$ cat src/rtl/udp_arb_pkg.sv
// Shared types and field widths for the UDP TX arbiter.
package udp_arb_pkg;

  typedef enum logic [1:0] {
    IDLE,
    HDR,
    PAYLOAD
  } arb_state_t;

  localparam int UDP_PORT_W = 16;
  localparam int IP_ADDR_W  = 32;
  localparam int IP_PROTO_W = 8;

endpackage

$ cat src/rtl/udp_tx_arbiter_rr.sv
// Combinational round-robin picker: first requester after last_grant, wrapping.
module rr_arbiter #(
  parameter  int NUM_PORTS = 4,
  localparam int GW        = $clog2(NUM_PORTS)
) (
  input  logic [NUM_PORTS-1:0] req,
  input  logic [GW-1:0]        last_grant,
  output logic [GW-1:0]        grant,
  output logic                 any_req
);

  localparam logic [GW:0] NP = (GW+1)'(NUM_PORTS);

  logic [GW:0] cand;

  always_comb begin
    grant   = last_grant;
    any_req = 1'b0;
    cand    = '0;
    for (int k = 1; k <= NUM_PORTS; k++) begin
      cand = {1'b0, last_grant} + (GW+1)'(k);
      if (cand >= NP) begin
        cand = cand - NP;
      end
      if (!any_req && req[cand[GW-1:0]]) begin
        any_req = 1'b1;
        grant   = cand[GW-1:0];
      end
    end
  end

endmodule

$ cat src/rtl/udp_tx_arbiter.sv
// Round-robin sharing of one UDP TX header+payload path, grant held per packet.
// Optional per-port packet counters when UDP_TX_ARB_STATS_EN is defined.
module udp_tx_arbiter
  import udp_arb_pkg::*;
#(
  parameter  int NUM_PORTS      = 4,
  parameter  int AXI_DATA_WIDTH = 8,
  localparam int GW             = $clog2(NUM_PORTS)
) (
  input  logic                                i_clk,
  input  logic                                i_reset,
  input  logic [NUM_PORTS-1:0]                s_hdr_tvalid,
  output logic [NUM_PORTS-1:0]                s_hdr_trdy,
  input  logic [UDP_PORT_W*NUM_PORTS-1:0]     s_udp_src_port,
  input  logic [UDP_PORT_W*NUM_PORTS-1:0]     s_udp_dst_port,
  input  logic [IP_ADDR_W*NUM_PORTS-1:0]      s_ip_src_ip_addr,
  input  logic [IP_ADDR_W*NUM_PORTS-1:0]      s_ip_dst_ip_addr,
  input  logic [IP_PROTO_W*NUM_PORTS-1:0]     s_ip_protocol,
  input  logic [AXI_DATA_WIDTH*NUM_PORTS-1:0] s_axis_tdata,
  input  logic [NUM_PORTS-1:0]                s_axis_tvalid,
  input  logic [NUM_PORTS-1:0]                s_axis_tlast,
  output logic [NUM_PORTS-1:0]                s_axis_trdy,
  output logic                                m_hdr_tvalid,
  input  logic                                m_hdr_trdy,
  output logic [UDP_PORT_W-1:0]               m_udp_src_port,
  output logic [UDP_PORT_W-1:0]               m_udp_dst_port,
  output logic [IP_ADDR_W-1:0]                m_ip_src_ip_addr,
  output logic [IP_ADDR_W-1:0]                m_ip_dst_ip_addr,
  output logic [IP_PROTO_W-1:0]               m_ip_protocol,
  output logic [AXI_DATA_WIDTH-1:0]           m_axis_tdata,
  output logic                                m_axis_tvalid,
  output logic                                m_axis_tlast,
  input  logic                                m_axis_trdy,
  output logic [GW-1:0]                       m_grant,
  output logic                                m_busy
`ifdef UDP_TX_ARB_STATS_EN
  ,
  output logic [32*NUM_PORTS-1:0]             m_pkt_count
`endif
);

  arb_state_t    state_reg, state_next;
  logic [GW-1:0] grant_reg, last_grant_reg;
  logic [GW-1:0] arb_grant;
  logic          arb_any;
  logic          hdr_done, pkt_done;

  logic [UDP_PORT_W-1:0]     src_port_arr [NUM_PORTS];
  logic [UDP_PORT_W-1:0]     dst_port_arr [NUM_PORTS];
  logic [IP_ADDR_W-1:0]      src_ip_arr   [NUM_PORTS];
  logic [IP_ADDR_W-1:0]      dst_ip_arr   [NUM_PORTS];
  logic [IP_PROTO_W-1:0]     proto_arr    [NUM_PORTS];
  logic [AXI_DATA_WIDTH-1:0] data_arr     [NUM_PORTS];

  generate
    for (genvar gi = 0; gi < NUM_PORTS; gi++) begin : g_unpack
      assign src_port_arr[gi] = s_udp_src_port[UDP_PORT_W*gi +: UDP_PORT_W];
      assign dst_port_arr[gi] = s_udp_dst_port[UDP_PORT_W*gi +: UDP_PORT_W];
      assign src_ip_arr[gi]   = s_ip_src_ip_addr[IP_ADDR_W*gi +: IP_ADDR_W];
      assign dst_ip_arr[gi]   = s_ip_dst_ip_addr[IP_ADDR_W*gi +: IP_ADDR_W];
      assign proto_arr[gi]    = s_ip_protocol[IP_PROTO_W*gi +: IP_PROTO_W];
      assign data_arr[gi]     = s_axis_tdata[AXI_DATA_WIDTH*gi +: AXI_DATA_WIDTH];
    end
  endgenerate

  rr_arbiter #(
    .NUM_PORTS (NUM_PORTS)
  ) u_rr (
    .req        (s_hdr_tvalid),
    .last_grant (last_grant_reg),
    .grant      (arb_grant),
    .any_req    (arb_any)
  );

  // Handshakes are taken from the inputs directly to keep the mux out of the feedback path.
  assign hdr_done = (state_reg == HDR) && s_hdr_tvalid[grant_reg] && m_hdr_trdy;
  assign pkt_done = (state_reg == PAYLOAD) && s_axis_tvalid[grant_reg] &&
                    s_axis_tlast[grant_reg] && m_axis_trdy;

  always_ff @(posedge i_clk or posedge i_reset) begin
    if (i_reset) begin
      state_reg      <= IDLE;
      grant_reg      <= '0;
      last_grant_reg <= GW'(NUM_PORTS - 1);
    end else begin
      state_reg <= state_next;
      if ((state_reg == IDLE) && arb_any) begin
        grant_reg <= arb_grant;
      end
      if (pkt_done) begin
        last_grant_reg <= grant_reg;
      end
    end
  end

  always_comb begin
    state_next = state_reg;
    case (state_reg)
      IDLE:    if (arb_any)  state_next = HDR;
      HDR:     if (hdr_done) state_next = PAYLOAD;
      PAYLOAD: if (pkt_done) state_next = IDLE;
      default:               state_next = IDLE;
    endcase
  end

  always_comb begin
    m_hdr_tvalid     = 1'b0;
    m_udp_src_port   = '0;
    m_udp_dst_port   = '0;
    m_ip_src_ip_addr = '0;
    m_ip_dst_ip_addr = '0;
    m_ip_protocol    = '0;
    m_axis_tdata     = '0;
    m_axis_tvalid    = 1'b0;
    m_axis_tlast     = 1'b0;
    s_hdr_trdy       = '0;
    s_axis_trdy      = '0;
    if (state_reg == HDR) begin
      m_hdr_tvalid          = s_hdr_tvalid[grant_reg];
      m_udp_src_port        = src_port_arr[grant_reg];
      m_udp_dst_port        = dst_port_arr[grant_reg];
      m_ip_src_ip_addr      = src_ip_arr[grant_reg];
      m_ip_dst_ip_addr      = dst_ip_arr[grant_reg];
      m_ip_protocol         = proto_arr[grant_reg];
      s_hdr_trdy[grant_reg] = m_hdr_trdy;
    end
    if (state_reg == PAYLOAD) begin
      m_axis_tdata           = data_arr[grant_reg];
      m_axis_tvalid          = s_axis_tvalid[grant_reg];
      m_axis_tlast           = s_axis_tlast[grant_reg];
      s_axis_trdy[grant_reg] = m_axis_trdy;
    end
  end

  assign m_busy  = (state_reg != IDLE);
  assign m_grant = m_busy ? grant_reg : '0;

`ifdef UDP_TX_ARB_STATS_EN
  generate
    for (genvar gi = 0; gi < NUM_PORTS; gi++) begin : g_stats
      localparam logic [GW-1:0] PORT_ID = GW'(gi);
      logic [31:0] cnt_reg;
      always_ff @(posedge i_clk or posedge i_reset) begin
        if (i_reset) begin
          cnt_reg <= '0;
        end else if (pkt_done && (grant_reg == PORT_ID)) begin
          cnt_reg <= cnt_reg + 32'd1;
        end
      end
      assign m_pkt_count[32*gi +: 32] = cnt_reg;
    end
  endgenerate
`endif

endmodule

$ cat config.mk
export PLATFORM = asap7
export DESIGN_NAME = udp_tx_arbiter
export DESIGN_NICKNAME = d
export VERILOG_FILES = /design/src/rtl/udp_arb_pkg.sv /design/src/rtl/udp_tx_arbiter_rr.sv /design/src/rtl/udp_tx_arbiter.sv
export SDC_FILE = /design/constraint.sdc
export NUM_CORES = 1
export LEC_CHECK = 0
export BUFFER_PORTS_ARGS = -buffer_cell BUFx4_ASAP7_75t_R
export CORE_AREA = 1.2 1.2 19.1 19.3
export CORNER = BC
export DETAILED_ROUTE_END_ITERATION = 12
export DIE_AREA = 0 0 20.3 20.5
export PLACE_DENSITY = 0.67
export SYNTH_ARGS = -nofsm -noshare
export SYNTH_HDL_FRONTEND = slang
export SYNTH_SLANG_ARGS = --single-unit
export TNS_END_PERCENT = 5
$ cat constraint.sdc
# times in ps, capacitances in fF
create_clock -name i_clk -period 170 [get_ports i_clk]
set_input_delay 8.5 -clock i_clk [delete_from_list [all_inputs] [get_ports i_clk]]
set_output_delay 8.5 -clock i_clk [all_outputs]
set_load 5 [all_outputs]
After elaboration in Yosys (flattened, before gate mapping):

Cells that the tools add are included.

* memory bits (read-only): 0
* flip-flop bits (word level): 6
* bits of input ports: 464
* bits in latches: 0
* memories kept: 0
* RAM bits: 0

* magnitude comparators: 11
* shift-type cells: 0
* equality and inequality tests: 5
* add/subtract/negate cells: 8
* bitwise gates (word level): 3
* reductions and logical operators: 16
* multipliers: 0
* div/mod/pow operators: 0
* muxes and demuxes: 62

Operators with widths (count)
* $mux W32: 6
* $bmux W32 S2: 2
* $mux W16: 6
* $bmux W16 S2: 2
* $mux W8: 6
* $bmux W8 S2: 2
* $mux W2: 12
* $ge A3 B3 Y1 const B: 5
* $lt A2 B3 Y1 const B: 5
* $mux W1: 15
* $bmux W1 S2: 7
* $logic_and A1 B1 Y1: 10
* $and A4 B4 Y4: 2
* $mux W4: 2
* $sub A2 B1 Y2 const B: 4
* $add A2 B2 Y3 const B: 2
* $ne A2 B2 Y1 const B: 3
* $pmux W2 S3: 1
* $add A2 B1 Y3 const B: 1
* $add A2 B3 Y3 const B: 1
* $logic_not A1 Y1: 3
* $not A2 Y3: 1
* $reduce_and A3 Y1: 1
* $demux W1 S2: 1
* 5 further kinds: 5

Longest topological paths before layout:

Gate-level depths: netlist (run 1).

* depth in word-level cells: 17
* mapped depth: 7
* mapped depth without buffers: 5

Cells and area by module:

Synthesis (run 1) repeated with hierarchy kept, for this count alone.

* cells, all modules: 842
* area total of the unflattened synthesis: 78.601 um^2

Modules (own cells, without submodules)
* udp_tx_arbiter: area each 77.391 um^2, cells each 829, times used 1
* rr_arbiter: area each 1.210 um^2, cells each 13, times used 1

Worst setup path after synthesis (run 1):

No wires, ideal clock.

* path kind: register -> output
* from: reg grant_reg[1]
* to: out m_ip_src_ip_addr[14]
* data arrival time: 165.6 ps
* path buffers: 4
* setup slack: -4.1 ps
* data required time: 161.5 ps
* cell stages (with the launch flop): 8
* cell sequence: DFFASRHQNx1 BUFx6f INVx2 BUFx3 BUFx3 BUFx3 AO21x1 OA211x2

* cells in the longest elaborated chain, start to end: 5

RTL lines
* start: declaration: RTL line udp_tx_arbiter.sv:43 `logic [GW-1:0] grant_reg, last_grant_reg;`
* start signal: assignment: RTL line udp_tx_arbiter.sv:88 `grant_reg <= arb_grant;`
* $not A2 Y3 (not written as such): RTL line udp_tx_arbiter.sv:122 `m_ip_src_ip_addr = src_ip_arr[grant_reg];`
* $bmux W32 S2: RTL line udp_tx_arbiter.sv:122
* $mux W32 (not written as such) (2 in series): RTL line udp_tx_arbiter.sv:122
* $mux W32: RTL line udp_tx_arbiter.sv:118 `if (state_reg == HDR) begin`
* end: declaration: RTL line udp_tx_arbiter.sv:27 `output logic [IP_ADDR_W-1:0] m_ip_src_ip_addr,`

Every way passes these cells. The select of a mux whose other input is x is not followed.

Worst setup path in the final report (run 1):

* from: reg grant_reg[1]
* to: out m_ip_src_ip_addr[26]

The elaborated chain is that of the path after synthesis.

==> results.md, run 1 <==
- Outcome: complete, but fails checks
- Failing checks: hold timing, setup timing
- I/O pin cnt: 590
- Min cycle time layout: 245.0 ps
- Initial DRC count: 193
- Buffers on Ports: 589
- Core ar.: 317.6 µm²
- Tot GR Track Use: 0.1186
- Vert. Die Dim: 20.50 µm
- Syn-to-layout area delta: 88.88%
- Top cell type's share of synthesized area: 0.2554
- Die W: 20.30 µm
- H-tree depth: 1
- Nets@finish: 1896
- Via density per instance: 6.940
- Unrepaired setup endpoints after global routing: yes
- Post-synth top area cell: AND2x2
- Crit path capture type: output pin
- Worst path arrival time: 236 ps
- Number of placement rows: 66
- Synth Instances: 846
- Die area: 416.2 µm²
- Commonest cells after routing, fill and taps aside: 553 x BUFx4, 229 x AO21x1, 215 x AND2x2
- P_leak: 120.5 nW
- CTS Buf Count: 3
- Mapped Area: 79.46 µm²
- FMAX: 4082 MHz
- PnR worst setup slack: -74.97 ps
- Final GP Congestion: 0.6287
- Worst IR drop on VDD: 7878 µV
- Worst Setup Path Type: reg2out
- Final Hold Fails: 3
- 1st-pass router iterations: 4
- Crit path launch type: flip-flop
- Flop2flop setup slack: -29 ps
- Syn avg cell area: 0.09393 µm²
- WL/cell: 2.807 µm
- Worst Path Max Fanout: 25
- Vias: 10841
- Clock sink count: 6
- Clock Path Buffers: 2
- Clock transition at the registers of the reported paths: 9 ps
- Non-Filler Instances: 1562
- Syn. warnings: 1
- Register bit total from synthesis: 6
- Skew-Pair Late Insertion Delay: 34 ps
- Slew Viols, Final: 0
- Fraction of registers with async set or reset after synthesis: 1.000
- Max Cap Viol: 0
- Seq/Total Area, Yosys: 0.02862
- Clock root buffer master: BUFx4
- First-pass GRT wire length: 6083 µm
- Commonest non-fill, non-tap cell in the layout: BUFx4
- Max-slew headroom: 0.8396
- Synth Flop Type: DFFASRHQNx1
- CP required: 162 ps
- Vias in the first global route: 10340
- Drt drc: 0
- TritonCTS clock tree: built
- Post-synth cell types: 23
- Gr ovfl total: 0
- # diodes: 0
- Slew @ Worst Pin: 51.34 ps
- Synth area leaders: AND2x2 26%, AO21x1 25%, OA211x2 18%
- Starting Density: 0.2502
- HP Class: in2async
- Power per cell area: 47660 nW/µm²
- Fin crit share: 1.441
- Final Setup Violations: 128
- Hold WS: -0.2904 ps
- Fraction of layout instances using a drive strength above 1: 0.7986
- Largest net degree at the start of global routing: 37
- Max Clock Skew: 0.5325 ps
- Routed wire length: 4384 µm
- DRT antenna net count: 0
- Detailed placer's ending HPWL: 3584 µm
- Tot Pwr: 7.153 mW
- Cell count after placement: 1544
[report_power, final]
part / switching (mW) / leakage [nW] / total [mW] / internal, mW
combinational: 3.10 / 120 / 6.97 / 3.87
clock: 0.0196 / 0.228 / 0.0615 / 0.0419
sequential: 0.0279 / 0.705 / 0.117 / 0.0887
[cell type report]
| cell class | count | area, µm² |
|---|---|---|
| tie | 6 | 0.2624 |
| fill | 1760 | 167.5 |
| inverter | 14 | 0.8019 |
| tap | 132 | 3.849 |
| timing repair buffer | 666 | 73.16 |
| clock buffer | 3 | 0.3062 |
| sequential | 6 | 2.274 |
| multi-input combinational | 735 | 69.43 |
[worst max-delay path, cell delays in order (launching register included)]
cell and delay, ps:
DFFASRHQNx1 41, BUFx6f 19, BUFx12f 16, BUFx12f 14, AND2x2 23, AO21x1 15, OR2x2 15, OA211x2 24
BUFx4 22
[Yosys cell counts (2+ instances only)]
| cell type | count |
|---|---|
| AND3x1 | 7 |
| OR3x1 | 4 |
| AO32x1 | 2 |
| DFFASRHQNx1 | 6 |
| NOR2x2 | 2 |
| AO21x1 | 229 |
| AND2x2 | 232 |
| BUFx3 | 15 |
| OA211x2 | 120 |
| BUFx2 | 58 |
| AND4x1 | 7 |
| OR2x2 | 113 |
| AOI21x1 | 2 |
| INVx1 | 13 |
| BUFx6f | 16 |
| NAND2x1 | 9 |
| NOR2x1 | 5 |
[final timing paths]
check / start / endpoint / depth (start not counted)
max: grant_reg[1]$_DFFE_PP0P_ / m_ip_src_ip_addr[26] / 8
max reg2reg: grant_reg[1]$_DFFE_PP0P_ / last_grant_reg[1]$_DFFE_PP1P_ / 10
min reg2reg: last_grant_reg[0]$_DFFE_PP1P_ / last_grant_reg[0]$_DFFE_PP1P_ / 1
min: i_reset / state_reg[1]$_DFFE_PP0P_ / 3
min in group i_clk: m_hdr_trdy / state_reg[1]$_DFFE_PP0P_ / 3
max in group asynchronous: i_reset / last_grant_reg[1]$_DFFE_PP1P_ / 3
[stage by stage]
| stage | utilization | hold slack, ps | instance area [µm²] | TNS, ps | worst slack (ps) |
|---|---|---|---|---|---|
| after global placement | 0.4493 | 22.72 | 142.7 | -3943 | -40.82 |
| after detailed placement | 0.4493 | 22.52 | 142.7 | -3993 | -45.50 |
| after global routing | 0.4726 | 0.9019 | 150.1 | -8815 | -82.91 |
| after CTS | 0.4630 | 0.1783 | 147.0 | -8186 | -72.32 |
| final | 0.4726 | -0.2904 | 150.1 | -7967 | -74.97 |
| after floorplan | - | 6.012 | 79.83 | -321.2 | -3.051 |
[what timing repair did]
action / in CTS / in global routing
setup endpoints to repair: 129 / 129
gates resized for setup: 80 / 78
gates cloned: 7 / 3
hold buffers: 2 / 0
setup buffers: 3 / 0
hold endpoints to repair: 7 / 0
pin swaps: 5 / 21
[metal layers]
layer  up-vias  global-route usage  wire [µm]
M7           -                   0          0
M6           0                   0          0
M5           0             0.09500        690
M4         452             0.05517        608
M3        1006              0.1943       1623
M2        5284              0.2477       1461
M1        4099                   -          -
[kinds of logic after synthesis]
family                 after synthesis  share of synthesized area
buffers and inverters              104                     0.1103
AND/OR/NAND/NOR                    380                     0.4237
flip-flops                           6                    0.02862
AO/OA/AOI/OAI                      355                     0.4369
other                                1                  0.0005505
Power figures use the tool's default switching activity.
==> run 2: changes to the inputs <==
CAP_MARGIN = 40   (was not set)
CORE_AREA = 1.5 1.5 18.9 19.1   (was 1.2 1.2 19.1 19.3)
DIE_AREA = 0 0 20.4 20.6   (was 0 0 20.3 20.5)
PLACE_DENSITY = 0.69   (was 0.67)
==> results.md, run 2 (synthesized netlist as in run 1, its figures left out) <==
- Final GP Congestion: 0.6233 (-0.86%)
- Initial DRC count: 212 (+9.8%)
- Fraction of layout instances using a drive strength above 1: 0.8032 (+0.004575)
- I/O pin cnt: 590 (unchanged)
- Non-Filler Instances: 1576 (+0.90%)
- # diodes: 0 (unchanged)
- Largest net degree at the start of global routing: 44 (+19%)
- Drt drc: 0 (unchanged)
- M3 routed WL: 1725 µm (+6.3%)
- Core ar.: 300.5 µm² (-5.4%)
- Final Hold Fails: 0 (-3)
- M4 Wirelength: 692 µm (+14%)
- Clock Path Buffers: 2 (unchanged)
- PnR worst setup slack: -64.60 ps (+10.36 ps)
- Unrepaired setup endpoints after global routing: yes
- Vias: 10962 (+1.1%)
- Die area: 420.2 µm² (+0.98%)
- Wire length on M2: 1391 µm (-4.8%)
- Fin crit share: 1.380 (-0.06097)
- Buffers on Ports: 589 (unchanged)
- Tot Pwr: 7.596 mW (+6.2%)
- Slew Viols, Final: 0 (unchanged)
- Starting Density: 0.2645 (+0.01423)
- FMAX: 4263 MHz (+4.4%)
- Detailed placer's ending HPWL: 3742 µm (+4.4%)
- DRT antenna net count: 0 (unchanged)
- Max-slew headroom: 0.7463 (-0.09323)
- Crit path launch type: flip-flop
- CTS Buf Count: 3 (unchanged)
- 1st-pass router iterations: 4 (unchanged)
- CP required: 162 ps (about the same)
- Outcome: complete, but fails checks
- Power per cell area: 48930 nW/µm² (+2.7%)
- Worst Setup Path Type: reg2out
- Worst Path Max Fanout: 12 (-52%)
- WL/cell: 2.878 µm (+2.5%)
- Vias in the first global route: 10094 (-2.4%)
- Number of placement rows: 64 (-3.0%)
- Max Clock Skew: 0.6168 ps (+0.08428 ps)
- Commonest cells after routing, fill and taps aside: 488 x BUFx4, 229 x AO21x1, 216 x AND2x2
- Clock sink count: 6 (unchanged)
- H-tree depth: 1 (unchanged)
- Gr ovfl total: 0 (unchanged)
- Fillcell total: 1640 (-6.8%)
- Crit path capture type: output pin
- Via density per instance: 6.956 (+0.22%)
- Worst IR drop on VDD: 8709 µV (+11%)
- Final Setup Violations: 128 (unchanged)
- Min cycle time layout: 234.6 ps (-10.36 ps)
- First-pass GRT wire length: 6161 µm (+1.3%)
- Cell count after placement: 1545 (+0.065%)
- Clock root buffer master: BUFx4
- FF+latch area: 2.274 µm² (unchanged)
- Tot GR Track Use: 0.1179 (-0.0007240)
- Clock transition at the registers of the reported paths: 9 ps (about the same)
- P_leak: 126.9 nW (+5.3%)
- Routed wire length: 4535 µm (+3.4%)
- Worst path arrival time: 226 ps (-10 ps)
- TritonCTS clock tree: built
- Vert. Die Dim: 20.60 µm (+0.49%)
- Slew @ Worst Pin: 81.17 ps (+29.83 ps)
- Die W: 20.40 µm (+0.49%)
- HP Class: in2async
- Worst reg2reg path depth: 10 (unchanged)
- Skew-Pair Late Insertion Delay: 34 ps (about the same)
- Commonest non-fill, non-tap cell in the layout: BUFx4
- Max Cap Viol: 0 (unchanged)
- Area taken by multi-input logic gates: 69.60 µm² (+0.25%)
- Syn-to-layout area delta: 95.36%
- Failing checks: setup timing
- Nets@finish: 1914 (+0.95%)
[run 2: changes by cell type in the layout (fill, tap and decap cells not counted), sizes merged]
cell	before	now
BUF	669	685
CKINVDC	0	1
INV	14	15
[run 2: timing repair]
action / CTS / global route
setup endpoints to repair: 129 / 129
endpoints found under the hold margin: 8 / 0
pin swaps: 57 / 15
gates resized for setup: 220 / 91
hold buffers: 3 / 0
setup buffers: 3 / 7
gates cloned: 1 / 14
[run 2: final cells by class]
class,count,area share
tie cells,6,0.001691
repair buffers,682,0.5008
clock buffers,3,0.001972
multi-input cells,735,0.4484
inverters,14,0.005635
repair inverters,2,0.002818
flip-flops and latches,6,0.01465
well taps,128,0.02404
[run 2: final timing paths]
path,start,to,slack [ps]
max in group asynchronous,i_reset,last_grant_reg[0]$_DFFE_PP1P_,132
max,grant_reg[1]$_DFFE_PP0P_,m_ip_src_ip_addr[16],-65
max reg2reg,grant_reg[1]$_DFFE_PP0P_,state_reg[1]$_DFFE_PP0P_,-47
min in group i_clk,m_hdr_trdy,state_reg[0]$_DFFE_PP0P_,14
min,i_reset,state_reg[0]$_DFFE_PP0P_,12
min reg2reg,last_grant_reg[1]$_DFFE_PP1P_,last_grant_reg[1]$_DFFE_PP1P_,54
[run 2: through the flow]
stage	area [µm²]	utilization	setup slack (ps)	TNS (ps)	hold slack, ps
detailed placement	142.7	0.4749	-38.21	-3702	22.47
global placement	142.7	0.4749	-37.42	-3498	22.50
floorplan	79.83	-	-3.051	-321.2	6.012
global route	155.2	0.5166	-69.68	-7849	12.79
CTS	149.8	0.4986	-70.98	-7453	11.09
finish	155.2	0.5166	-64.60	-7199	11.77
[run 2: worst max-delay path, stage by stage (launching register included)]
cell and delay, ps:
DFFASRHQNx1 41, BUFx6f 20, BUFx12f 15, BUFx12f 15, AND2x2 15, AO21x1 15, OR2x2 15, OA211x2 26
BUFx4 23
[run 2: power breakdown]
group / total, mW / leakage, nW / internal [mW] / switching (mW)
sequential: 0.110 / 0.705 / 0.0887 / 0.0211
combinational: 7.42 / 126 / 4.18 / 3.24
clock: 0.0622 / 0.228 / 0.0419 / 0.0204
total: 7.60 / 127 / 4.31 / 3.28
[run 2: metal layers]
metal	track usage	part of all wire
M2	0.2253	0.31
M3	0.1885	0.38
M4	0.06954	0.15
M5	0.1096	0.16
M6	0	0
M7	0	0
==> run 3: changes to the inputs <==
CORE_AREA = 1 1 19.4 19.6   (was 1.5 1.5 18.9 19.1)
PLACE_DENSITY = 0.64   (was 0.69)
==> results.md, run 3 (synthesized netlist as in run 1, its figures left out) <==
- Outcome: complete, but fails checks
- Failing checks: setup timing
- TritonCTS clock tree: built
- Clock sink count: 6 (unchanged)
- Fin crit share: 1.507 (+0.1270)
- I/O pin cnt: 590 (unchanged)
- Gr ovfl total: 0 (unchanged)
- Min cycle time layout: 256.2 ps (+21.58 ps)
- Vias: 10655 (-2.8%)
- Commonest cells after routing, fill and taps aside: 558 x BUFx4, 229 x AO21x1, 210 x AND2x2
- Power per cell area: 47100 nW/µm² (-3.7%)
- H-tree depth: 1 (unchanged)
- Final Hold Fails: 0 (unchanged)
- Crit path capture type: output pin
- M3 routed WL: 1668 µm (-3.3%)
- Design Area, Final: 149.1 µm² (-4.0%)
- HP Class: in2reg
- Worst Setup Path Type: reg2out
- Worst Path Max Fanout: 62 (+50)
- DRT antenna net count: 0 (unchanged)
- Number of placement rows: 68 (+6.3%)
- M4 Wirelength: 551 µm (-20%)
- Nets@finish: 1887 (-1.4%)
- P_leak: 118.7 nW (-6.4%)
- Slew Viols, Final: 0 (unchanged)
- Core ar.: 337.1 µm² (+12%)
- Clock root buffer master: BUFx4
- Placed Area: 142.8 µm² (+0.10%)
- 1st-pass router iterations: 3 (-1)
- Max Clock Skew: 0.6928 ps (+0.07594 ps)
- Via density per instance: 6.843 (-1.6%)
- Vias in the first global route: 10253 (+1.6%)
- Tot GR Track Use: 0.1119 (-0.005978)
- WL/cell: 2.653 µm (-7.8%)
- PnR worst setup slack: -86.19 ps (-21.58 ps)
- Syn-to-layout area delta: 87.60%
- Max-slew headroom: 0.8175 (+0.07113)
- Skew-Pair Late Insertion Delay: 34 ps (about the same)
- Final Setup Violations: 128 (unchanged)
- Worst IR drop on VDD: 9090 µV (+4.4%)
- Largest net degree at the start of global routing: 63 (+43%)
- Wire length on M2: 1335 µm (-4.0%)
- Max Cap Viol: 0 (unchanged)
- Initial DRC count: 149 (-30%)
- Setup TNS Final: -8622 ps (-1423 ps)
- CP required: 162 ps (about the same)
- Clock Path Buffers: 2 (unchanged)
- Starting Density: 0.2357 (-0.02873)
- Peak per-stage delay on the critical path: 45 ps (+4 ps)
- CTS Buf Count: 3 (unchanged)
- Die area: 420.2 µm² (unchanged)
- Unrepaired setup endpoints after global routing: yes
- Vert. Die Dim: 20.60 µm (unchanged)
- Fraction of layout instances using a drive strength above 1: 0.7980 (-0.005147)
- Buffers on Ports: 589 (unchanged)
- FMAX: 3903 MHz (-8.4%)
- # diodes: 0 (unchanged)
- Worst path arrival time: 248 ps (+22 ps)
- Die W: 20.40 µm (unchanged)
- Drt drc: 0 (unchanged)
- WP buf/inv: 3 (-1)
- Clock transition at the registers of the reported paths: 8 ps (about the same)
- Util after Layout: 0.4422 (-0.07443)
- Detailed placer's ending HPWL: 3442 µm (-8.0%)
- Crit path launch type: flip-flop
- Routed wire length: 4131 µm (-8.9%)
- Final GP Congestion: 0.6199 (-0.55%)
- Tot Pwr: 7.021 mW (-7.6%)
- Slew @ Worst Pin: 58.41 ps (-22.76 ps)
- Worst path top cell family by delay: buffers and inverters
- Highest routed layer: M5
- Commonest non-fill, non-tap cell in the layout: BUFx4
- Crit-path cells: BUFx3 > BUFx24 > AND2x2 > AO21x1 > OR2x2 > OA211x2 > BUFx4
- Slowest-stage cell, CP: DFFASRHQNx1
- First-pass GRT wire length: 5862 µm (-4.9%)
## run 3: changes by cell type in the layout (fill, tap and decap cells not counted), moves of 2 or more
cell     before  now
AND2x2      216  210
NOR2x2        5    3
BUFx4       488  558
BUFx4f        7    1
NOR2x1        2    4
BUFx6f      129   61
BUFx3        39   23
AND2x4       16   22
BUFx12f      19   12
## run 3: worst min-delay path: cells and delay by family
kind	cells	cell delay, ps
buf+inv	2	30
compound gates	1	17
## run 3: stage by stage
stage / setup WS [ps] / hold WS [ps] / std cells
final: -86.19 / 11.21 / 1557
after global routing: -93.82 / 11.60 / 1557
after CTS: -72.95 / 10.64 / 1554
after detailed placement: -40.07 / 22.58 / 1544
after global placement: -38.25 / 22.66 / 1544
after floorplan: -3.051 / 6.012 / 851
## run 3: cell type report
type	count	area, µm²
sequential	6	2.274
inverter	14	0.7436
timing repair buffer	657	71.68
clock buffer	3	0.3062
tap	136	3.966
multi-input combinational	735	69.84
tie	6	0.2624
fill	1826	188.0
## run 3: per-layer routing
metal	global-route usage	vias up
M7	0	-
M6	0	0
M5	0.08674	0
M4	0.05459	485
M3	0.1920	928
M2	0.2245	5161
M1	-	4081
## run 3: final timing paths
check,start,end,slack [ps],cells past startpoint
worst min register to register,last_grant_reg[1]$_DFFE_PP1P_,last_grant_reg[1]$_DFFE_PP1P_,52,2
worst max-delay path,grant_reg[1]$_DFFE_PP0P_,m_ip_protocol[3],-86,7
worst min-delay path,m_hdr_trdy,state_reg[1]$_DFFE_PP0P_,11,3
max in group asynchronous,i_reset,last_grant_reg[0]$_DFFE_PP1P_,132,4
worst max register to register,grant_reg[1]$_DFFE_PP0P_,state_reg[1]$_DFFE_PP0P_,-33,8
min in group asynchronous,i_reset,state_reg[1]$_DFFE_PP0P_,12,4
## run 3: power by group
part / internal [mW] / switching (mW)
combinational: 3.80 / 3.05
clock: 0.0418 / 0.0192
sequential: 0.0888 / 0.0260
total: 3.93 / 3.10
## run 3: what timing repair did
action | CTS | global route
pin swaps | 9 | 30
hold buffers | 3 | 0
endpoints found under the setup margin | 129 | 129
setup buffers | 3 | 2
gates resized for setup | 83 | 53
gates cloned | 1 | 1
hold endpoints to repair | 7 | 0
